This run uses the ASAP7 PDK with modified .lib files. The gates' delay, capacitance and power values were changed, so the results differ from those of the original ASAP7. The other PDK files (.lef, .gds, wire RC) are unchanged.

**config.mk**
```make
export PLATFORM = asap7
export DESIGN_NAME = logic_result_buffer
export DESIGN_NICKNAME = d
export VERILOG_FILES = /design/src/rtl/logic_result_buffer_pkg.sv /design/src/rtl/logic_result_buffer_result_flags.sv /design/src/rtl/logic_result_buffer.sv
export SDC_FILE = /design/constraint.sdc
export NUM_CORES = 1
export LEC_CHECK = 0
export ABC_AREA = 0
export BC_NLDM_LIB_FILES = /design/modified/asap7sc7p5t_AO_RVT_FF_nldm_211120.lib /design/modified/asap7sc7p5t_INVBUF_RVT_FF_nldm_220122.lib /design/modified/asap7sc7p5t_OA_RVT_FF_nldm_211120.lib /design/modified/asap7sc7p5t_SIMPLE_RVT_FF_nldm_211120.lib /design/modified/asap7sc7p5t_SEQ_RVT_FF_nldm_220123.lib
export BUFFER_PORTS_ARGS = -buffer_cell BUFx2_ASAP7_75t_R
export CAP_MARGIN = 20
export CORE_ASPECT_RATIO = 1.2
export CORE_MARGIN = 1.2
export CORE_UTILIZATION = 45
export CORNER = BC
export CTS_CLUSTER_SIZE = 14
export DETAILED_ROUTE_END_ITERATION = 8
export PLACE_DENSITY = 0.69
export SLEW_MARGIN = 25
export SYNTH_ARGS = -nofsm -noshare
export SYNTH_HDL_FRONTEND = slang
export SYNTH_SLANG_ARGS = --single-unit
```
**constraint.sdc**
```tcl
# times in ps, capacitances in fF
create_clock -name clk -period 420 [get_ports clk]
set_input_delay 84 -clock clk [delete_from_list [all_inputs] [get_ports clk]]
set_output_delay 84 -clock clk [all_outputs]
set_load 3 [all_outputs]
```
**src/rtl/logic_result_buffer_pkg.sv**
```systemverilog
// Shared definitions for the logic-unit result buffer.
//   LOGIC_WIDTH : default operand/result width of the 4-bit logic unit
//   FLAG_*      : bit positions of the status flags stored with each result
//   FLAG_W      : number of flag bits
package logic_result_buffer_pkg;

    localparam int LOGIC_WIDTH  = 4;

    localparam int FLAG_ZERO    = 0;
    localparam int FLAG_PARITY  = 1;
    localparam int FLAG_ALLONES = 2;
    localparam int FLAG_W       = 3;

    typedef logic [FLAG_W-1:0] flags_t;

endpackage

```
**src/rtl/logic_result_buffer_result_flags.sv**
```systemverilog
// result_flags: combinational status-flag generator for a logic-unit result.
// Ports:
//   result_i [WIDTH-1:0]  result word from the logic unit
//   flags_o  [FLAG_W-1:0] {allones, parity (1 = odd ones), zero}
module result_flags
    import logic_result_buffer_pkg::*;
#(
    parameter int WIDTH = LOGIC_WIDTH
) (
    input  logic [WIDTH-1:0]  result_i,
    output logic [FLAG_W-1:0] flags_o
);

    always_comb begin
        flags_o               = '0;
        flags_o[FLAG_ZERO]    = (result_i == '0);
        flags_o[FLAG_PARITY]  = ^result_i;
        flags_o[FLAG_ALLONES] = &result_i;
    end

endmodule

```
**src/rtl/logic_result_buffer.sv**
```systemverilog
// logic_result_buffer: registered FIFO stage after the combinational logic unit.
// Captures results on a valid/ready handshake, tags them with status flags and
// presents them in order to the writeback/display stage.
// Ports:
//   clk, rst_n            clock, asynchronous active-low reset
//   flush                 synchronous clear of FIFO contents (op_count kept)
//   in_valid/in_ready     producer handshake; in_ready = !full (registered only)
//   in_result             result from the logic unit
//   out_valid/out_ready   consumer handshake for the head entry
//   out_result, out_flags head entry and its {allones, parity, zero} flags
//   level                 occupancy 0..DEPTH
//   op_count              accepted pushes since reset, wraps
module logic_result_buffer
    import logic_result_buffer_pkg::*;
#(
    parameter int WIDTH     = LOGIC_WIDTH,
    parameter int DEPTH     = 2,
    parameter int CNT_WIDTH = 8
) (
    input  logic                       clk,
    input  logic                       rst_n,
    input  logic                       flush,
    input  logic                       in_valid,
    output logic                       in_ready,
    input  logic [WIDTH-1:0]           in_result,
    output logic                       out_valid,
    input  logic                       out_ready,
    output logic [WIDTH-1:0]           out_result,
    output logic [FLAG_W-1:0]          out_flags,
    output logic [$clog2(DEPTH):0]     level,
    output logic [CNT_WIDTH-1:0]       op_count
);

    localparam int PTR_W = $clog2(DEPTH);
    localparam int LVL_W = $clog2(DEPTH) + 1;
    localparam logic [LVL_W-1:0] LVL_FULL = LVL_W'(DEPTH);
    localparam logic [LVL_W-1:0] LVL_ONE  = LVL_W'(1);

    logic [WIDTH-1:0]     res_mem_q  [DEPTH];
    logic [FLAG_W-1:0]    flag_mem_q [DEPTH];

    logic [PTR_W-1:0]     wr_ptr_q, wr_ptr_d;
    logic [PTR_W-1:0]     rd_ptr_q, rd_ptr_d;
    logic [LVL_W-1:0]     level_q, level_d;
    logic [CNT_WIDTH-1:0] count_q, count_d;
    logic [WIDTH-1:0]     out_result_q, out_result_d;
    logic [FLAG_W-1:0]    out_flags_q, out_flags_d;

    logic [FLAG_W-1:0]    in_flags;
    logic                 push;
    logic                 pop;
    logic                 empty_after_pop;

    result_flags #(.WIDTH(WIDTH)) u_flags (
        .result_i (in_result),
        .flags_o  (in_flags)
    );

    assign in_ready   = (level_q != LVL_FULL);
    assign out_valid  = (level_q != '0);
    assign push       = in_valid & in_ready;
    assign pop        = out_valid & out_ready;
    assign level      = level_q;
    assign op_count   = count_q;
    assign out_result = out_result_q;
    assign out_flags  = out_flags_q;

    // True when nothing older than this cycle's push will remain, so the
    // pushed word itself becomes the new head.
    assign empty_after_pop = (level_q == '0) || (pop && (level_q == LVL_ONE));

    always_comb begin
        wr_ptr_d     = wr_ptr_q;
        rd_ptr_d     = rd_ptr_q;
        level_d      = level_q;
        count_d      = count_q;
        out_result_d = out_result_q;
        out_flags_d  = out_flags_q;

        if (flush) begin
            wr_ptr_d = '0;
            rd_ptr_d = '0;
            level_d  = '0;
        end else begin
            if (push) begin
                wr_ptr_d = wr_ptr_q + 1'b1;
                count_d  = count_q + 1'b1;
            end
            if (pop) begin
                rd_ptr_d = rd_ptr_q + 1'b1;
            end
            case ({push, pop})
                2'b10:   level_d = level_q + 1'b1;
                2'b01:   level_d = level_q - 1'b1;
                default: level_d = level_q;
            endcase
            // The head is held in its own register so it keeps its last value
            // once the FIFO drains; refresh it only when a head will exist.
            if (level_d != '0) begin
                if (empty_after_pop) begin
                    out_result_d = in_result;
                    out_flags_d  = in_flags;
                end else begin
                    out_result_d = res_mem_q[rd_ptr_d];
                    out_flags_d  = flag_mem_q[rd_ptr_d];
                end
            end
        end
    end

    always_ff @(posedge clk) begin
        if (push && !flush) begin
            res_mem_q[wr_ptr_q]  <= in_result;
            flag_mem_q[wr_ptr_q] <= in_flags;
        end
    end

    always_ff @(posedge clk or negedge rst_n) begin
        if (!rst_n) begin
            wr_ptr_q     <= '0;
            rd_ptr_q     <= '0;
            level_q      <= '0;
            count_q      <= '0;
            out_result_q <= '0;
            out_flags_q  <= '0;
        end else begin
            wr_ptr_q     <= wr_ptr_d;
            rd_ptr_q     <= rd_ptr_d;
            level_q      <= level_d;
            count_q      <= count_d;
            out_result_q <= out_result_d;
            out_flags_q  <= out_flags_d;
        end
    end

endmodule

```
**asap7_excerpts/config.mk**
```make
# Excerpt of asap7/config.mk
# A value set with ?= is a default, which the design's own settings replace.
export DONT_USE_CELLS          = *x1p*_ASAP7* *xp*_ASAP7*
export DONT_USE_CELLS          += SDF* ICG*
export PLACE_DENSITY ?= 0.60
export MIN_ROUTING_LAYER       ?= M2
export MIN_CLK_ROUTING_LAYER   ?= M4
export MAX_ROUTING_LAYER       ?= M7
```
**asap7_excerpts/tech.lef**
```lef
# Excerpt of asap7/lef/asap7_tech_1x_201209.lef
LAYER M1
  TYPE ROUTING ;
  DIRECTION VERTICAL ;
  PITCH 0.036 ;
  WIDTH 0.018 ;
END M1
LAYER M2
  TYPE ROUTING ;
  DIRECTION HORIZONTAL ;
  WIDTH 0.018 ;
  PITCH 0.045 0.036 ;
END M2
LAYER M3
  TYPE ROUTING ;
  DIRECTION VERTICAL ;
  PITCH 0.036 ;
  WIDTH 0.018 ;
END M3
LAYER M4
  TYPE ROUTING ;
  DIRECTION HORIZONTAL ;
  PITCH 0.048 ;
  WIDTH 0.024 ;
END M4
LAYER M5
  TYPE ROUTING ;
  DIRECTION VERTICAL ;
  PITCH 0.048 ;
  WIDTH 0.024 ;
END M5
LAYER M6
  TYPE ROUTING ;
  DIRECTION HORIZONTAL ;
  PITCH 0.064 ;
  WIDTH 0.032 ;
END M6
LAYER M7
  TYPE ROUTING ;
  DIRECTION VERTICAL ;
  PITCH 0.064 ;
  WIDTH 0.032 ;
  TYPE ROUTING ;
  DIRECTION VERTICAL ;
END M7
# Excerpt of asap7/lef/asap7sc7p5t_28_R_1x_220121a.lef
SITE asap7sc7p5t
  CLASS CORE ;
  SIZE 0.054 BY 0.270 ;
END asap7sc7p5t
```
**asap7_excerpts/setRC.tcl**
```tcl
# Excerpt of asap7/setRC.tcl
# Resistance in kohm and capacitance in fF, per um of wire. Final timing uses extracted values instead.
set_layer_rc -layer M2 -resistance 4.62311E-02 -capacitance 1.84542E-01
set_layer_rc -layer M3 -resistance 3.63251E-02 -capacitance 1.53955E-01
set_layer_rc -layer M4 -resistance 2.03083E-02 -capacitance 1.89434E-01
set_layer_rc -layer M5 -resistance 1.93005E-02 -capacitance 1.71593E-01
set_layer_rc -layer M6 -resistance 1.18619E-02 -capacitance 1.76146E-01
set_layer_rc -layer M7 -resistance 1.25311E-02 -capacitance 1.47030E-01
set_wire_rc -signal -resistance 3.23151E-02 -capacitance 1.73323E-01
set_wire_rc -clock -resistance 5.13971E-02 -capacitance 1.44549E-01
```
**asap7_excerpts/modified/cells.lib**
```liberty
/* modified .lib (not the original values) */
/* Excerpt of the modified library that the flow read. Cells: for some kinds of gate, the type with
   the most total area after synthesis of the first run. It also covers part of the worst setup path
   after synthesis of the first run. Delay tables are given for some arcs of that path, cut to the
   rows and columns near its slews and loads. Where several tables fit an arc's edges, the slowest
   sets its delay; tables that set no delay on this path are left out. Further tables are examples,
   with their first few index points only. Units and nominal conditions, the same in each file, are
   given once. Other cells, attributes and tables are omitted. */
/* /design/modified/asap7sc7p5t_AO_RVT_FF_nldm_211120.lib (modified) */
library (asap7sc7p5t_AO_RVT_FF_nldm_211120) {
  delay_model : table_lookup;
  capacitive_load_unit (1,ff);
  leakage_power_unit : "1pW";
  time_unit : "1ps";
  voltage_unit : "1V";
  input_threshold_pct_fall : 50;
  input_threshold_pct_rise : 50;
  nom_voltage : 0.77;
  output_threshold_pct_fall : 50;
  output_threshold_pct_rise : 50;
  slew_lower_threshold_pct_fall : 10;
  slew_lower_threshold_pct_rise : 10;
  slew_upper_threshold_pct_fall : 90;
  slew_upper_threshold_pct_rise : 90;
  lu_table_template (delay_template_7x7_x1) {
    variable_1 : input_net_transition;
    variable_2 : total_output_net_capacitance;
  }
  power_lut_template (power_template_7x7_x1) {
    variable_1 : input_transition_time;
    variable_2 : total_output_net_capacitance;
  }
  cell (AO211x2_ASAP7_75t_R) {
    area : 0.23328;
    pin (Y) {
      direction : output;
      function : "(A1 * A2) + (B) + (C)";
      timing () {
        related_pin : "C";
        timing_sense : positive_unate;
        timing_type : combinational;
        when : "(A1 * !A2 * !B)";
        cell_fall (delay_template_7x7_x1) {
          index_1 ("10, 20");
          index_2 ("2.88, 5.76");
          values ( \
            "20.1246, 24.3606", \
            "22.8374, 26.9962" \
          );
        }
      }
    }
    pin (A1) {
      direction : input;
      capacitance : 0.809222;
      rise_capacitance : 0.79661;
      fall_capacitance : 0.809222;
    }
    pin (A2) {
      direction : input;
      capacitance : 0.766814;
      rise_capacitance : 0.759531;
      fall_capacitance : 0.766814;
    }
    pin (B) {
      direction : input;
      capacitance : 0.732065;
      rise_capacitance : 0.719659;
      fall_capacitance : 0.732065;
    }
    pin (C) {
      direction : input;
      capacitance : 0.764693;
      rise_capacitance : 0.764693;
      fall_capacitance : 0.763065;
    }
  }
  cell (AO21x1_ASAP7_75t_R) {
    area : 0.08748;
    leakage_power () {
      value : 82.0151;
    }
    pin (Y) {
      direction : output;
      function : "(A1 * A2) + (B)";
      internal_power () {
        related_pin : "B";
        when : "(!A1 * !A2)";
        rise_power (power_template_7x7_x1) {
          index_1 ("5, 10, 20");
          index_2 ("0.72, 1.44");
          values ( \
            "0.114598, 0.119989", \
            "0.109095, 0.113532", \
            "0.105874, 0.109895" \
          );
        }
      }
    }
    pin (A1) {
      direction : input;
      capacitance : 0.502206;
      rise_capacitance : 0.502206;
      fall_capacitance : 0.495394;
    }
    pin (A2) {
      direction : input;
      capacitance : 0.51368;
      rise_capacitance : 0.51368;
      fall_capacitance : 0.513541;
    }
    pin (B) {
      direction : input;
      capacitance : 0.513915;
      rise_capacitance : 0.507723;
      fall_capacitance : 0.513915;
    }
  }
}
/* /design/modified/asap7sc7p5t_INVBUF_RVT_FF_nldm_220122.lib (modified) */
library (asap7sc7p5t_INVBUF_RVT_FF_nldm_211120) {
  lu_table_template (delay_template_7x7_x1) {
    variable_1 : input_net_transition;
    variable_2 : total_output_net_capacitance;
  }
  cell (BUFx2_ASAP7_75t_R) {
    area : 0.0729;
    leakage_power () {
      value : 68.7131;
    }
    pin (Y) {
      direction : output;
      function : "A";
    }
    pin (A) {
      direction : input;
      capacitance : 0.398159;
      rise_capacitance : 0.398159;
      fall_capacitance : 0.397927;
    }
  }
  cell (BUFx3_ASAP7_75t_R) {
    area : 0.08748;
    pin (Y) {
      direction : output;
      function : "A";
      timing () {
        related_pin : "A";
        timing_sense : positive_unate;
        timing_type : combinational;
        cell_rise (delay_template_7x7_x1) {
          index_1 ("5, 10");
          index_2 ("2.88, 5.76, 11.52");
          values ( \
            "16.0575, 19.5639, 25.9947", \
            "17.8809, 21.3739, 27.7955" \
          );
        }
      }
    }
    pin (A) {
      direction : input;
      capacitance : 0.478524;
      rise_capacitance : 0.478423;
      fall_capacitance : 0.478524;
    }
  }
  cell (INVx1_ASAP7_75t_R) {
    area : 0.04374;
    leakage_power () {
      value : 50.2289;
    }
    pin (Y) {
      direction : output;
      function : "!A";
      timing () {
        related_pin : "A";
        timing_sense : negative_unate;
        timing_type : combinational;
        cell_fall (delay_template_7x7_x1) {
          index_1 ("10, 20");
          index_2 ("0.72, 1.44, 2.88");
          values ( \
            "5.67401, 7.61924, 10.9149", \
            "7.14374, 9.75379, 13.7845" \
          );
        }
      }
    }
    pin (A) {
      direction : input;
      capacitance : 0.683716;
      rise_capacitance : 0.683678;
      fall_capacitance : 0.683716;
    }
  }
}
/* /design/modified/asap7sc7p5t_OA_RVT_FF_nldm_211120.lib (modified) */
library (asap7sc7p5t_OA_RVT_FF_nldm_211120) {
  lu_table_template (delay_template_7x7_x1) {
    variable_1 : input_net_transition;
    variable_2 : total_output_net_capacitance;
  }
  cell (OAI21x1_ASAP7_75t_R) {
    area : 0.11664;
    leakage_power () {
      value : 84.2486;
    }
    pin (Y) {
      direction : output;
      function : "(!A1 * !A2) + (!B)";
      timing () {
        related_pin : "A1";
        timing_sense : negative_unate;
        timing_type : combinational;
        cell_rise (delay_template_7x7_x1) {
          index_1 ("5, 10");
          index_2 ("0.72, 1.44");
          values ( \
            "10.445, 13.0699", \
            "12.5074, 15.0911" \
          );
        }
      }
    }
    pin (A1) {
      direction : input;
      capacitance : 0.892231;
      rise_capacitance : 0.892231;
      fall_capacitance : 0.881942;
    }
    pin (A2) {
      direction : input;
      capacitance : 0.776822;
      rise_capacitance : 0.775879;
      fall_capacitance : 0.776822;
    }
    pin (B) {
      direction : input;
      capacitance : 0.992801;
      rise_capacitance : 0.992354;
      fall_capacitance : 0.992801;
    }
  }
}
/* /design/modified/asap7sc7p5t_SIMPLE_RVT_FF_nldm_211120.lib (modified) */
library (asap7sc7p5t_SIMPLE_RVT_FF_nldm_250407) {
  lu_table_template (delay_template_7x7) {
    variable_1 : input_net_transition;
    variable_2 : total_output_net_capacitance;
  }
  power_lut_template (power_template_7x7) {
    variable_1 : input_transition_time;
    variable_2 : total_output_net_capacitance;
  }
  cell (AND3x1_ASAP7_75t_R) {
    area : 0.08748;
    cell_leakage_power : 93.4993;
    leakage_power () {
      value : 93.4993;
    }
    pin (Y) {
      direction : output;
      function : "(A * B * C)";
      timing () {
        related_pin : "A";
        timing_sense : positive_unate;
        timing_type : combinational;
        cell_rise (delay_template_7x7) {
          index_1 ("5, 10");
          index_2 ("0.72, 1.44, 2.88");
          values ( \
            "18.4396, 21.4365, 26.5538", \
            "19.9096, 22.8898, 27.9993" \
          );
        }
      }
    }
    pin (A) {
      direction : input;
      capacitance : 0.614123;
      rise_capacitance : 0.613277;
      fall_capacitance : 0.614123;
    }
    pin (B) {
      direction : input;
      capacitance : 0.5757;
      rise_capacitance : 0.5757;
      fall_capacitance : 0.565199;
    }
    pin (C) {
      direction : input;
      capacitance : 0.606692;
      rise_capacitance : 0.606692;
      fall_capacitance : 0.595469;
    }
  }
  cell (NAND2x1_ASAP7_75t_R) {
    area : 0.08748;
    cell_leakage_power : 64.9903;
    leakage_power () {
      value : 64.9903;
    }
    pin (Y) {
      direction : output;
      function : "(!A) + (!B)";
      timing () {
        related_pin : "A";
        timing_sense : negative_unate;
        timing_type : combinational;
        cell_rise (delay_template_7x7) {
          index_1 ("5, 10, 20");
          index_2 ("0.72, 1.44, 2.88");
          values ( \
            "6.97945, 8.78148, 12.2844", \
            "8.45458, 10.2674, 13.7941", \
            "11.0649, 13.2218, 16.8876" \
          );
        }
      }
    }
    pin (A) {
      direction : input;
      capacitance : 1.10056;
      rise_capacitance : 1.10056;
      fall_capacitance : 1.06622;
    }
    pin (B) {
      direction : input;
      capacitance : 1.10216;
      rise_capacitance : 1.10052;
      fall_capacitance : 1.10216;
    }
  }
  cell (NOR2x1_ASAP7_75t_R) {
    area : 0.08748;
    cell_leakage_power : 76.6077;
    leakage_power () {
      value : 76.6077;
    }
    pin (Y) {
      direction : output;
      function : "(!A * !B)";
      timing () {
        related_pin : "A";
        timing_sense : negative_unate;
        timing_type : combinational;
        cell_rise (delay_template_7x7) {
          index_1 ("5, 10");
          index_2 ("0.72, 1.44, 2.88");
          values ( \
            "9.88478, 12.6369, 18.0196", \
            "11.6603, 14.5002, 19.9099" \
          );
        }
      }
    }
    pin (A) {
      direction : input;
      capacitance : 1.03497;
      rise_capacitance : 1.00011;
      fall_capacitance : 1.03497;
    }
    pin (B) {
      direction : input;
      capacitance : 1.04898;
      rise_capacitance : 1.04898;
      fall_capacitance : 1.04712;
    }
  }
  cell (OR2x4_ASAP7_75t_R) {
    area : 0.11664;
    cell_leakage_power : 201.293;
    leakage_power () {
      value : 201.293;
    }
    pin (Y) {
      direction : output;
      function : "(A) + (B)";
    }
    pin (A) {
      direction : input;
      capacitance : 0.532905;
      rise_capacitance : 0.521529;
      fall_capacitance : 0.532905;
    }
    pin (B) {
      direction : input;
      capacitance : 0.531888;
      rise_capacitance : 0.531888;
      fall_capacitance : 0.531354;
    }
  }
  cell (OR5x1_ASAP7_75t_R) {
    area : 0.11664;
    pin (Y) {
      direction : output;
      function : "(A) + (B) + (C) + (D) + (E)";
      timing () {
        related_pin : "E";
        timing_sense : positive_unate;
        timing_type : combinational;
        cell_fall (delay_template_7x7) {
          index_1 ("10, 20, 40");
          index_2 ("0.72, 1.44, 2.88");
          values ( \
            "44.6346, 49.0053, 56.1296", \
            "46.6417, 51.0158, 58.1302", \
            "49.9229, 54.3175, 61.4391" \
          );
        }
      }
    }
    pin (A) {
      direction : input;
      capacitance : 0.527626;
      rise_capacitance : 0.527626;
      fall_capacitance : 0.525855;
    }
    pin (B) {
      direction : input;
      capacitance : 0.485905;
      rise_capacitance : 0.475308;
      fall_capacitance : 0.485905;
    }
    pin (C) {
      direction : input;
      capacitance : 0.484041;
      rise_capacitance : 0.47293;
      fall_capacitance : 0.484041;
    }
    pin (D) {
      direction : input;
      capacitance : 0.484418;
      rise_capacitance : 0.472445;
      fall_capacitance : 0.484418;
    }
    pin (E) {
      direction : input;
      capacitance : 0.522334;
      rise_capacitance : 0.509597;
      fall_capacitance : 0.522334;
    }
  }
  cell (TIEHIx1_ASAP7_75t_R) {
    area : 0.04374;
    cell_leakage_power : 0.709174;
    leakage_power () {
      value : 0.709174;
    }
    pin (H) {
      direction : output;
      function : "1";
    }
  }
  cell (XNOR2x1_ASAP7_75t_R) {
    area : 0.17496;
    pin (Y) {
      direction : output;
      function : "(A * B) + (!A * !B)";
      timing () {
        related_pin : "B";
        timing_sense : non_unate;
        timing_type : combinational;
        cell_rise (delay_template_7x7) {
          index_1 ("10, 20, 40");
          index_2 ("0.72, 1.44, 2.88");
          values ( \
            "8.00169, 9.77592, 13.2415", \
            "9.64408, 11.7152, 15.4394", \
            "12.0953, 14.5762, 18.9168" \
          );
        }
      }
    }
    pin (A) {
      direction : input;
      capacitance : 1.19367;
      rise_capacitance : 1.16197;
      fall_capacitance : 1.19367;
    }
    pin (B) {
      direction : input;
      capacitance : 1.20646;
      rise_capacitance : 1.19631;
      fall_capacitance : 1.20646;
    }
  }
  cell (XNOR2x2_ASAP7_75t_R) {
    area : 0.16038;
    cell_leakage_power : 171.345;
    leakage_power () {
      value : 171.345;
    }
    pin (Y) {
      direction : output;
      function : "(A * B) + (!A * !B)";
      internal_power () {
        related_pin : "B";
        rise_power (power_template_7x7) {
          index_1 ("5, 10, 20");
          index_2 ("1.44, 2.88, 5.76");
          values ( \
            "1.20438, 1.22339, 1.23952", \
            "1.19288, 1.21075, 1.22787", \
            "1.1859, 1.20413, 1.22141" \
          );
        }
      }
    }
    pin (A) {
      direction : input;
      capacitance : 0.76839;
      rise_capacitance : 0.763839;
      fall_capacitance : 0.76839;
    }
    pin (B) {
      direction : input;
      capacitance : 0.720181;
      rise_capacitance : 0.720181;
      fall_capacitance : 0.651934;
    }
  }
}
/* /design/modified/asap7sc7p5t_SEQ_RVT_FF_nldm_220123.lib (modified) */
library (asap7sc7p5t_SEQ_RVT_FF_nldm_220123) {
  lu_table_template (delay_template_7x7) {
    variable_1 : input_net_transition;
    variable_2 : total_output_net_capacitance;
  }
  power_lut_template (passive_power_template_7x1) {
    variable_1 : input_transition_time;
  }
  cell (DFFASRHQNx1_ASAP7_75t_R) {
    area : 0.37908;
    leakage_power () {
      value : 219.272;
    }
    pin (QN) {
      direction : output;
      function : "IQN";
      timing () {
        related_pin : "CLK";
        timing_sense : non_unate;
        timing_type : rising_edge;
        cell_rise (delay_template_7x7) {
          index_1 ("5, 10, 20");
          index_2 ("0.72, 1.44, 2.88");
          values ( \
            "44.3327, 48.571, 55.5665", \
            "46.1508, 50.4012, 57.4001", \
            "49.4002, 53.651, 60.6493" \
          );
        }
      }
    }
    pin (CLK) {
      direction : input;
      capacitance : 0.347175;
      rise_capacitance : 0.347175;
      fall_capacitance : 0.347041;
      internal_power () {
        when : "(!D * !RESETN * !SETN * !QN)";
        rise_power (passive_power_template_7x1) {
          index_1 ("5, 10");
          values ( \
            "0.30105, 0.296694" \
          );
        }
      }
    }
    pin (D) {
      direction : input;
      capacitance : 0.430166;
      rise_capacitance : 0.430166;
      fall_capacitance : 0.428153;
    }
    pin (RESETN) {
      direction : input;
      capacitance : 0.554007;
      rise_capacitance : 0.554007;
      fall_capacitance : 0.552209;
    }
    pin (SETN) {
      direction : input;
      capacitance : 0.803477;
      rise_capacitance : 0.801856;
      fall_capacitance : 0.803477;
    }
    ff (IQN,IQNN) {
      clear : "!SETN";
      clocked_on : "CLK";
      next_state : "!D";
      preset : "!RESETN";
    }
  }
}
```
Results with the modified .lib:
After elaboration in Yosys (flattened, before gate mapping)

Memories as Yosys holds them, arrays and structs flattened.
Cells that the tools add are included.

Register bits: 19
Bits in writable memories: 14
Bits of input ports: 9
Memories: 2

Add/subtract/negate cells: 5
Eq/ne operators: 4
Muxes and demuxes: 12
Bitwise logic cells: 3
Reductions and logical operators: 13

Memory list:

| name       | words | width | rd ports | clocked after Yosys merged registers in | wr ports | RTL line                  | text |
|---|---|---|---|---|---|---|---|
| res_mem_q  | 2     | 4     | 1        | 0                                       | 1        | logic_result_buffer.sv:39 | `logic [WIDTH-1:0] res_mem_q [DEPTH];` |
| flag_mem_q | 2     | 3     | 1        | 0                                       | 1        | logic_result_buffer.sv:40 | `logic [FLAG_W-1:0] flag_mem_q [DEPTH];` |

Operators by type and width:

| cell                                                                | number |
|---|---|
| 8-bit by 1-bit adder with 8-bit output (second input constant)      | 1 |
| 1-bit 2-to-1 mux                                                    | 7 |
| 2-bit nonzero test                                                  | 3 |
| 2-bit by 1-bit == test with 1-bit output (second input constant)    | 2 |
| 4-bit logical NOT                                                   | 1 |
| 2-bit 2-to-1 mux                                                    | 2 |
| 4-bit 2-to-1 mux                                                    | 1 |
| 2-bit case mux with 2 select lines                                  | 1 |
| 2-bit AND reduction                                                 | 2 |
| 4-bit AND reduction                                                 | 1 |
| 4-bit XOR reduction                                                 | 1 |
| 3-bit 2-to-1 mux                                                    | 1 |
| 1-bit adder (second input constant)                                 | 2 |
| 2-bit by 1-bit adder with 2-bit output (second input constant)      | 1 |
| 1-bit AND                                                           | 2 |
| 2-bit == test (second input constant)                               | 1 |
| 1-bit logical AND                                                   | 2 |
| 2-bit logical NOT                                                   | 1 |
| 2-bit != test (second input constant)                               | 1 |
| 2-bit by 1-bit subtractor with 2-bit output (second input constant) | 1 |
| 1-bit logical NOT                                                   | 1 |
| 1-bit logical OR                                                    | 1 |
| 1-bit NOT                                                           | 1 |

Longest topological paths before layout

Gate-level depths: netlist of the first run.

Depth in word-level cells: 7
Gate-level depth with buffers: 8

Modules after synthesis

Synthesis of the first run repeated with hierarchy kept, for this count alone.

Cell total of the unflattened synthesis: 177
Area, all modules: 24.728 um^2

Modules (own cells, without submodules):

| module              | instances | cells an instance | area an instance (um^2) | seq. area each (um^2) |
|---|---|---|---|---|
| logic_result_buffer | 1         | 171               | 23.970                  | 11.285 |
| result_flags        | 1         | 6                 | 0.758                   | 0.000 |

Least setup slack after synthesis of the first run

OpenSTA, ideal clock, no wires.

Kind: in2reg
From: input in_valid
To: register count_q[7] (netlist: op_count[7])
Data arrival time: 239.1 ps
Required time: 401.8 ps
Slack: 162.7 ps
Stages on the path: 6
Cells stage by stage: BUFx3 > INVx1 > AO211x2 > OR5x1 > OR4x1 > XNOR2x1

Longest elaborated chain between the ends: 2

Ends and longest elaborated chain:

| element                              | RTL line                   | text |
|---|---|---|
| start, declared                      | logic_result_buffer.sv:23  | `input logic in_valid,` |
| 1-bit AND                            | logic_result_buffer.sv:61  | `assign push = in_valid & in_ready;` |
| 2-bit AND reduction (no source line) | n/a                        |  |
| end signal, assigned                 | logic_result_buffer.sv:130 | `count_q <= count_d;` |
| end, declared                        | logic_result_buffer.sv:45  | `logic [CNT_WIDTH-1:0] count_q, count_d;` |

Every way passes these cells.
A chain may end at the register's enable or synchronous reset.

Final worst setup path of the first run

From: register level_q[1] (netlist: level[1])
To: output out_valid

Longest elaborated chain between the ends: 1

Ends and longest elaborated chain:

| element                | RTL line                   | text |
|---|---|---|
| start, declared        | logic_result_buffer.sv:44  | `logic [LVL_W-1:0] level_q, level_d;` |
| start signal, assigned | logic_result_buffer.sv:129 | `level_q <= level_d;` |
| 2-bit nonzero test     | logic_result_buffer.sv:60  | `assign out_valid = (level_q != '0);` |
| end, declared          | logic_result_buffer.sv:26  | `output logic out_valid,` |

Every way passes these cells.

Cells and area after synthesis of the first run, for the excerpt's cell types

Cells by type:

| library cell     | number | total area (um^2) |
|---|---|---|
| DFFASRHQNx1      | 19     | 7.203 |
| AO21x1           | 16     | 1.400 |
| XNOR2x2          | 8      | 1.283 |
| NAND2x1          | 13     | 1.137 |
| INVx1            | 22     | 0.962 |
| OAI21x1          | 8      | 0.933 |
| NOR2x1           | 9      | 0.787 |
| AND3x1           | 7      | 0.612 |
| BUFx2            | 8      | 0.583 |
| OR2x4            | 3      | 0.350 |
| XNOR2x1          | 2      | 0.350 |
| AO211x2          | 1      | 0.233 |
| BUFx3            | 2      | 0.175 |
| OR5x1            | 1      | 0.117 |
| TIEHIx1          | 1      | 0.044 |
| other types (20) | 58     | 9.302 |
| all cells        | 178    | 25.471 |

Worst setup path after synthesis of the first run, arc by arc

OpenSTA, ideal clock, no wires.

Kind: in2reg
Arrival at the input port: 84.0 ps

Arc by arc:

| library cell | pins   | edge in and out | slew at the input (ps) | fanout | load capacitance (fF) | cell delay (ps) | output arrival (ps) |
|---|---|---|---|---|---|---|---|
| BUFx3        | A to Y | rise to rise    | 0.0                    | 6      | 3.82                  | 15.4            | 99.4 |
| INVx1        | A to Y | rise to fall    | 13.1                   | 3      | 1.89                  | 9.4             | 108.8 |
| AO211x2      | C to Y | fall to fall    | 11.9                   | 7      | 4.66                  | 23.2            | 132.0 |
| OR5x1        | E to Y | fall to fall    | 15.8                   | 4      | 2.62                  | 56.0            | 188.0 |
| OR4x1        | D to Y | fall to fall    | 29.7                   | 1      | 1.21                  | 42.6            | 230.6 |
| XNOR2x1      | B to Y | fall to rise    | 17.7                   | 1      | 0.43                  | 8.5             | 239.1 |

Data arrival time: 239.1 ps
Required time: 401.8 ps
Slack: 162.7 ps

Results with the modified .lib:
==> results.txt, run 1 <==
status = completed
DRC = 0
maxcap violations = 0
fin crit share = 63.4%
share of cells above drive strength 1 = 32.6%
CTS max path bufs = 2
average size of a mapped cell = 0.143 um2
post-synthesis register bit count = 33
nets = 226
worst clock skew = 2.96 ps
startpoint types = register
Cells after Synth = 178
Comb pwr share = 35.3%
Die H = 10.6 um
most area-hungry cell type in the Yosys netlist = DFFASRHQNx1
Relative slew margins = 73.0%
switching power = 0.000122 W
sequential area share after synthesis = 44.3%
die area = 98.6 um2
fin. max-slew vios = 0
clock slew seen by the registers of the worst setup and hold paths = 23 ps
DRT iter0 DRCs = 31
Syn Std Cell Area = 25.5 um2
first-pass GRT wire length = 689 um
WP data arrival = 182 ps
Unique masters post-synth = 35
Reg power frac = 43.9%
total CTS buffers = 5
main flop type after synthesis = DFFASRHQNx1
Req. time, crit path = 336 ps
First-pass DRT Iterations = 3
Worst Max-Slew Pin Slew = 86.4 ps
Rows = 29
synthesis-to-finish area growth = 16.5%
hpwl dp = 321 um
critical path's slowest cell = DFFASRHQNx1
initial core utilization = 47.8%
Buffers on Ports = 27
clock network power share = 20.7%
final WL = 409 um
Setup TNS Final = 0 ps
number of global-route vias before repair = 1,522
Antenna diodes = 0
CP max stage delay = 86 ps
clock sink count = 33
Core Util, Final = 55.7%
Ys Warns = 1
core area = 53.3 um2
Final min period = 266 ps
H-tree levels = 2
crit-path max FO = 8
Worst setup EP type = output pin
die span in x = 9.27 um
largest cells by area after synthesis = DFFASRHQNx1 (28%), DFFHQNx1 (16%), AO21x1 (5.5%), XNOR2x2 (5.0%), NAND2x1 (4.5%)
post-cts resize count = 0
critical-path cell list = NAND2x1, BUFx2
Placer Congestion = 0.515
Post-CTS Hold Buffers = 0
Net Sw Frac = 31.6%
leakage power = 16.8 nW
remaining global-route overflow = 0
Min Hold Slack = 40.4 ps
I/O Pins = 28
Overall Power = 0.000387 W
Vias = 1,582
vias per cell = 5.73
post-CTS setup buffer count = 0
critical path start-end classification = reg -> out
Min-Delay Path Class = reg -> reg
Total GRT Usage = 5.42%
max frequency = 3.75 GHz
CTS tree = built
largest net degree at the start of global routing = 20
Pint = 0.000265 W
post-route ant nets = 0
Final Hold Vio Count = 0
Worst-Skew Late Latency = 41 ps
WL/cell = 1.48 um
Final setup viols = 0
Root Buffer = BUFx2
Synth top area share = 28.3%
VDD IR-drop max = 0.00336 V
ys async rst share = 57.6%
RSZ-0062 raised after global routing = no
PwrDens = 13,000 mW/mm2
==> stage by stage <==
step           instances  setup WS, ps  area [um2]
5_1_grt              276           146        29.7
3_5_place_dp         268           149        28.8
4_1_cts              276           153        29.7
6_report             276           154        29.7
3_3_place_gp         268           152        28.8
2_1_floorplan        196           163        26.3
==> cell usage after synthesis, types with 2 or more instances <==
library cell	number
DFFASRHQNx1	19
AO21x1	16
OR4x1	2
AO221x1	6
OAI21x1	8
XNOR2x2	8
OR2x4	3
BUFx6f	2
NAND2x1	13
BUFx3	2
XNOR2x1	2
INVx1	22
AND3x1	7
NOR2x1	9
DFFHQNx1	14
OR3x1	2
OR2x2	2
BUFx2	8
AND2x2	6
AOI21x1	4
OA21x2	9
==> logic make-up (layout without fill, tap and decap cells) <==
family                    after synthesis  after routing  share of synthesized area [%]
and+or+nand+nor                        52             52                           20.1
other                                   1             19                          0.172
AOI/OAI and AO/OA                      46             46                           20.1
DFF                                    33             33                           44.3
buffers and inverters                  36             58                           8.82
xor gates and xnor gates               10             10                           6.41
==> final timing paths <==
path	from	endpoint	slack, ps	cells after the start
max reg2reg	level[1]$_DFF_PN0_	op_count[7]$_DFFE_PN0P_	166	5
max	level[1]$_DFF_PN0_	out_valid	154	2
min	flag_mem_q[0][0]$_DFFE_PP_	flag_mem_q[0][0]$_DFFE_PP_	40	1
min in group asynchronous	rst_n	op_count[0]$_DFFE_PN0P_	42	1
min reg2reg	flag_mem_q[0][0]$_DFFE_PP_	flag_mem_q[0][0]$_DFFE_PP_	40	1
max in group asynchronous	rst_n	out_flags[2]$_DFFE_PN0P_	364	1
==> cells in the final DEF (no fill, tap or decap), drive strengths merged <==
cell type,netlist,routed
AO21,16,16
OR3,3,3
OR4,2,2
OR2,5,5
XNOR2,10,10
AOI21,4,4
AOI22,1,1
OAI21,8,8
INV,23,25
BUF,13,33
AO211,1,1
NOR2,9,9
OR5,1,1
NAND2,13,13
NOR3,1,1
NAND3,1,1
AND2,7,7
AO221,7,7
AND3,8,8
OA21,9,9
DFFASRHQN,19,19
DFFHQN,14,14
TIEHI,1,19
AND4,2,2
==> registers in the layout, indices dropped and copies added, names as in the netlist <==
register	cells
op_count	8
out_flags	3
level	2
wr_ptr_q	1
out_result	4
flag_mem_q	6
rd_ptr_q	1
res_mem_q	8
==> layer usage <==
layer | global-route usage [%] | wire length, um
M2 | 11.6 | 163
M3 | 10.8 | 204
M4 | 2.20 | 27
M5 | 1.86 | 14
M6 | 0 | 0
M7 | 0 | 0
==> power groups by stage <==
stage          Sequential [W]  Clock [W]  Combinational, W
2_1_floorplan        0.000169          0          0.000114
3_3_place_gp         0.000174          0          0.000136
3_5_place_dp         0.000174          0          0.000138
4_1_cts              0.000170  0.0000815          0.000138
5_1_grt              0.000173  0.0000847          0.000145
6_report             0.000170  0.0000801          0.000137
==> cell type report <==
type	count	area, um2
clock buffers	6	0.802
flip-flops and latches	33	11.3
well taps	58	1.69
fillers	296	23.6
clock inverters	2	0.117
tie cells	19	0.831
multi-input cells	108	11.9
repair buffers	27	1.97
inverters	23	1.08
==> worst max-delay path: cells and delay by family, from the launching register on <==
| kind | cells | cell delay [ps] |
|---|---|---|
| buffers and inverters | 1 | 26 |
| DFF | 1 | 86 |
| and+or+nand+nor | 1 | 26 |
Note: power is estimated with default switching activity, not from simulation.
==> run 2, diff against run 1 <==
--- a/config.mk
+++ b/config.mk
@@ -15,7 +15,7 @@
 export CORNER = BC
 export CTS_CLUSTER_SIZE = 14
 export DETAILED_ROUTE_END_ITERATION = 8
-export PLACE_DENSITY = 0.69
+export PLACE_DENSITY = 0.71
 export SLEW_MARGIN = 25
 export SYNTH_ARGS = -nofsm -noshare
 export SYNTH_HDL_FRONTEND = slang
==> constraint.sdc (replaced) <==
# times in ps, capacitances in fF
create_clock -name clk -period 225 [get_ports clk]
set_input_delay 45 -clock clk [delete_from_list [all_inputs] [get_ports clk]]
set_output_delay 45 -clock clk [all_outputs]
set_load 3 [all_outputs]
Results with the modified .lib:
==> run 2 against run 1 <==
Effect of this change: clock-buffer cell count is 1 higher; clock power increased by 30%; final area rose by 2.4%; cell count grew 3.6%; routed wire length increased by 5.1%; worst hold slack got worse by 36 ps; die area unchanged; highest routed layer unchanged.
==> results.txt, run 2 (same netlist as run 1, synthesis figures left out) <==
Root Buffer = BUFx2 (unchanged)
Worst Max-Slew Pin Slew = 81.0 ps (was 86.4 ps)
remaining global-route overflow = 0 (unchanged)
end of the worst register-to-register path = op_count[3]$_DFFE_PN0P_ (was op_count[7]$_DFFE_PN0P_)
most frequent cells in the layout = BUFx2 (32), INVx1 (22), DFFASRHQNx1 (19), TIEHIx1 (19), AO21x1 (16) (unchanged)
post-route ant nets = 0 (unchanged)
I/O Pins = 28 (unchanged)
Total GRT Usage = 5.76% (was 5.42%)
Final setup viols = 0 (unchanged)
startpoint types = register (unchanged)
Rows = 29 (unchanged)
Final Hold Vio Count = 0 (unchanged)
wire length on M3 = 206 um (was 204 um)
hpwl dp = 339 um (was 321 um)
Buffers on Ports = 27 (unchanged)
nets = 236 (was 226)
initial core utilization = 47.8% (unchanged)
final WL = 430 um (was 409 um)
Placer Congestion = 0.521 (was 0.515)
PwrDens = 22,500 mW/mm2 (was 13,000 mW/mm2)
Relative slew margins = 74.7% (was 73.0%)
fin crit share = 97.8%
WL/cell = 1.50 um (was 1.48 um)
VDD IR-drop max = 0.00365 V (was 0.00336 V)
critical path start-end classification = reg -> reg (was reg -> out)
die area = 98.6 um2 (unchanged)
DRC = 0 (unchanged)
leakage power = 17.5 nW (was 16.8 nW)
most common cell after layout, fill and taps aside = BUFx2 (unchanged)
CP startpoint = level[1]$_DFF_PN0_ (unchanged)
max frequency = 4.54 GHz
crit-path max FO = 6 (was 8)
Die H = 10.6 um (unchanged)
Vias = 1,680 (was 1,582)
RSZ-0062 raised after global routing = no (unchanged)
Setup TNS Final = 0 ps (unchanged)
share of cells above drive strength 1 = 35.5% (was 32.6%)
Req. time, crit path = 251 ps (was 336 ps)
worst clock skew = 2.59 ps (was 2.96 ps)
total CTS buffers = 5 (unchanged)
CTS max path bufs = 2 (unchanged)
CP Capture Point = op_count[3]$_DFFE_PN0P_ (was out_valid)
number of global-route vias before repair = 1,564 (was 1,522)
First-pass DRT Iterations = 3 (unchanged)
Worst-Skew Late Latency = 41 ps (about the same)
Overall Power = 0.000684 W (was 0.000387 W)
Antenna diodes = 0 (unchanged)
H-tree levels = 2 (unchanged)
fin. max-slew vios = 0 (unchanged)
Core Util, Final = 57.0% (was 55.7%)
vias per cell = 5.87 (was 5.73)
Min-Delay Path Class = in -> async (was reg -> reg)
FF-to-FF Start = level[1]$_DFF_PN0_ (unchanged)
wl on M2 = 173 um (was 163 um)
DRT iter0 DRCs = 57 (was 31)
CTS tree = built (unchanged)
WL M4 = 34 um (was 27 um)
clock slew seen by the registers of the worst setup and hold paths = 21 ps (was 23 ps)
worst reg2reg path depth = 6 (was 5)
Min Hold Slack = 4.64 ps (was 40.4 ps)
core area = 53.3 um2 (unchanged)
synthesis-to-finish area growth = 19.2% (was 16.5%)
Final min period = 220 ps
clock sink count = 33 (unchanged)
largest net degree at the start of global routing = 20 (unchanged)
WP data arrival = 246 ps (was 182 ps)
die span in x = 9.27 um (unchanged)
first-pass GRT wire length = 729 um (was 689 um)
Worst setup EP type = register (was output pin)
status = completed (unchanged)
maxcap violations = 0 (unchanged)
Reg2Reg Setup Slack = 5 ps (was 166 ps)
==> run 2: cell types whose count changed in the layout (fill, tap and decap cells not counted) <==
cell	before	now
BUFx3	0	9
BUFx24	1	0
BUFx4f	0	1
BUFx6f	0	2
INVx2	2	1
==> run 2: stage by stage <==
stage                     instance area (um2)  instances  setup WS (ps)
after floorplan                          26.3        196           3.61
after global placement                   29.5        276           9.29
after detailed placement                 29.5        276           7.19
after CTS                                30.1        284          0.178
after global routing                     30.4        286          0.842
final                                    30.4        286           4.86
==> run 2: final cells by class <==
class	count	area, um2
inverters	23	1.08
well taps	58	1.69
multi-input cells	108	11.9
repair buffers	37	2.97
clock buffers	7	0.554
flip-flops and latches	33	11.3
fillers	298	22.9
tie cells	19	0.831
clock inverters	1	0.0583
==> run 2: power breakdown <==
part | internal (W) | leakage, nW | switching [W]
combinational | 0.000142 | 12.3 | 0.000122
sequential | 0.000269 | 4.88 | 0.0000469
clock | 0.0000459 | 0.325 | 0.0000576
==> run 2: critical path: stages (launching register included) <==
cell and delay [ps]:
DFFASRHQNx1 69, INVx6 9, AO211x2 19, BUFx6f 17, OR3x4 47, OR2x2 26
XNOR2x2 19
==> run 2: how the worst min path moves through the flow <==
stage	end	depth (start not counted)
final	op_count[1]$_DFFE_PN0P_	1
after floorplan	level[0]$_DFF_PN0_	0
after global routing	op_count[3]$_DFFE_PN0P_	1
after global placement	flag_mem_q[0][0]$_DFFE_PP_	1
after detailed placement	flag_mem_q[0][0]$_DFFE_PP_	1
after CTS	op_count[3]$_DFFE_PN0P_	1
==> run 2: routing by layer <==
metal / track usage (%) / share of wire (%)
M2: 12.3 / 40
M3: 11.4 / 48
M4: 2.40 / 7.9
M5: 2.03 / 3.7
M6: 0 / 0
M7: 0 / 0
==> run 2: repair_timing <==
item                       4_1_cts  5_1_grt
setup endpoints to repair        0        3
resized for setup                0        4
setup buffers                    0        2
hold buffers                     0        0
==> run 3, diff against run 2 <==
--- a/config.mk
+++ b/config.mk
@@ -16,6 +16,7 @@
 export CTS_CLUSTER_SIZE = 14
 export DETAILED_ROUTE_END_ITERATION = 8
 export PLACE_DENSITY = 0.71
+export SETUP_SLACK_MARGIN = 5.0
 export SLEW_MARGIN = 25
 export SYNTH_ARGS = -nofsm -noshare
 export SYNTH_HDL_FRONTEND = slang
Results with the modified .lib:
==> run 3 against run 2 <==
Effect of this change: clock power is 6% higher; critical endpoint is now op_count[5]$_DFFE_PN0P_; critical path type unchanged; global-route usage shrank 0.39 points; routed wire length decreased by 4.7%; sequential power barely moved.
==> results.txt, run 3 (same netlist as run 1, synthesis figures left out) <==
Setup TNS Final = 0 ps (unchanged)
clock network power share = 15.9% (was 15.1%)
worst clock skew = 3.29 ps (was 2.59 ps)
Comb pwr share = 38.2% (was 38.6%)
Total GRT Usage = 5.37% (was 5.76%)
startpoint types = register (unchanged)
Root Buffer = BUFx2 (unchanged)
Rows = 29 (unchanged)
CP max stage delay = 68 ps (was 69 ps)
nets = 239 (was 236)
I/O Pins = 28 (unchanged)
Req. time, crit path = 251 ps (about the same)
first-pass GRT wire length = 687 um (was 729 um)
vias per cell = 5.59 (was 5.87)
CTS tree = built (unchanged)
Antenna diodes = 0 (unchanged)
Min Hold Slack = 4.70 ps (was 4.64 ps)
critical path's slowest cell = DFFASRHQNx1 (unchanged)
WP data arrival = 247 ps (was 246 ps)
Die H = 10.6 um (unchanged)
Vias = 1,616 (was 1,680)
crit-path max FO = 6 (unchanged)
CP startpoint = level[1]$_DFF_PN0_ (unchanged)
H-tree levels = 2 (unchanged)
Buffers on Ports = 27 (unchanged)
Final setup viols = 0 (unchanged)
status = completed (unchanged)
core area = 53.3 um2 (unchanged)
Final Hold Vio Count = 0 (unchanged)
worst reg2reg path depth = 6 (unchanged)
Final min period = 221 ps (was 220 ps)
largest net degree at the start of global routing = 20 (unchanged)
post-route ant nets = 0 (unchanged)
cell total after placement = 276 (unchanged)
remaining global-route overflow = 0 (unchanged)
DRT iter0 DRCs = 12 (was 57)
final WL = 410 um (was 430 um)
initial core utilization = 47.8% (unchanged)
PwrDens = 22,500 mW/mm2 (about the same)
share of cells above drive strength 1 = 36.8% (was 35.5%)
die span in x = 9.27 um (unchanged)
maxcap violations = 0 (unchanged)
die area = 98.6 um2 (unchanged)
switching power = 0.000224 W (was 0.000226 W)
RSZ-0062 raised after global routing = yes (was no)
Worst setup EP type = register (unchanged)
FF-to-FF Start = level[1]$_DFF_PN0_ (unchanged)
fin crit share = 98.0% (was 97.8%)
Min-Delay Path Class = in -> async (unchanged)
VDD IR-drop max = 0.00383 V (was 0.00365 V)
First-pass DRT Iterations = 4 (was 3)
post-route insts no fill = 289 (was 286)
Net Sw Frac = 32.3% (was 33.1%)
Worst-Skew Late Latency = 41 ps (about the same)
clock slew seen by the registers of the worst setup and hold paths = 22 ps (was 21 ps)
Relative slew margins = 83.3% (was 74.7%)
number of global-route vias before repair = 1,535 (was 1,564)
Reg power frac = 45.9% (was 46.3%)
most common cell after layout, fill and taps aside = BUFx2 (unchanged)
synthesis-to-finish area growth = 20.7% (was 19.2%)
hpwl dp = 330 um (was 339 um)
critical-path cell list = INVx6, AO211x2, OR5x1, BUFx3, OAI21x1, AND2x2 (was INVx6, AO211x2, BUFx6f, OR3x4, OR2x2, XNOR2x2)
total CTS buffers = 5 (unchanged)
most frequent cells in the layout = BUFx2 (32), INVx1 (22), DFFASRHQNx1 (19), TIEHIx1 (19), AO21x1 (16) (unchanged)
WL/cell = 1.42 um (was 1.50 um)
clock sink count = 33 (unchanged)
CTS max path bufs = 2 (unchanged)
Placer Congestion = 0.526 (was 0.521)
Pint = 0.000469 W (was 0.000457 W)
leakage power = 17.8 nW (was 17.5 nW)
critical path start-end classification = reg -> reg (unchanged)
Worst Max-Slew Pin Slew = 53.3 ps (was 81.0 ps)
DRC = 0 (unchanged)
max frequency = 4.53 GHz (was 4.54 GHz)
fin. max-slew vios = 0 (unchanged)
[run 3: what timing repair did]
item / CTS / global route
setup buffers: 0 / 5
pin swaps: 0 / 2
resized for setup: 2 / 2
endpoints found under the setup margin: 1 / 3
hold buffers: 0 / 0
[run 3: path summary, 6_finish.rpt]
kind,end,slack (ps)
setup / recovery,op_count[5]$_DFFE_PN0P_,4
hold / removal,op_count[3]$_DFFE_PN0P_,5
setup reg to reg,op_count[5]$_DFFE_PN0P_,4
hold reg to reg,flag_mem_q[0][0]$_DFFE_PP_,41
max in group asynchronous,rd_ptr_q$_DFF_PN0_,207
min in group clk,res_mem_q[0][3]$_DFFE_PP_,22
[run 3: per-stage QoR]
step                setup slack (ps)  power [W]  utilization (%)  area, um2
floorplan                       11.8   0.000529                -       26.3
global placement                11.0   0.000584             55.3       29.5
detailed placement              8.89   0.000587             55.3       29.5
CTS                             4.40   0.000694             56.7       30.2
global route                  -0.789   0.000721             57.7       30.7
finish                          4.47   0.000693             57.7       30.7
[run 3: routing by layer]
metal  global-route usage [%]  up-vias  routed length [um]
M7                          0        -                   0
M5                       2.07        0                  17
M6                          0        0                   0
M1                          -      663                   -
M3                       11.0       50                 202
M2                       11.1      883                 168
M4                       2.00       20                  22
[run 3: final cells by class]
| class | instances | area (um2) |
|---|---|---|
| multi-input combinational | 108 | 12.0 |
| timing repair buffer | 40 | 3.24 |
| clock inverter | 1 | 0.0583 |
| tie | 19 | 0.831 |
| clock buffer | 7 | 0.612 |
| fill | 297 | 22.5 |
| inverter | 23 | 1.08 |
| sequential | 33 | 11.3 |
| tap | 58 | 1.69 |
[run 3: power by group through the flow]
stage,combinational (W),clock (W),sequential (W)
finish,0.000265,0.000110,0.000318
global route,0.000281,0.000119,0.000322
CTS,0.000264,0.000113,0.000317
detailed placement,0.000263,0,0.000324
global placement,0.000261,0,0.000324
floorplan,0.000213,0,0.000316
[run 3: critical path, delay by kind of cell, from the launching register on]
kind                   cells  cell delay [ps]
DFF                        1               68
buffers and inverters      2               32
and+or+nand+nor            2               74
AOI/OAI and AO/OA          2               31
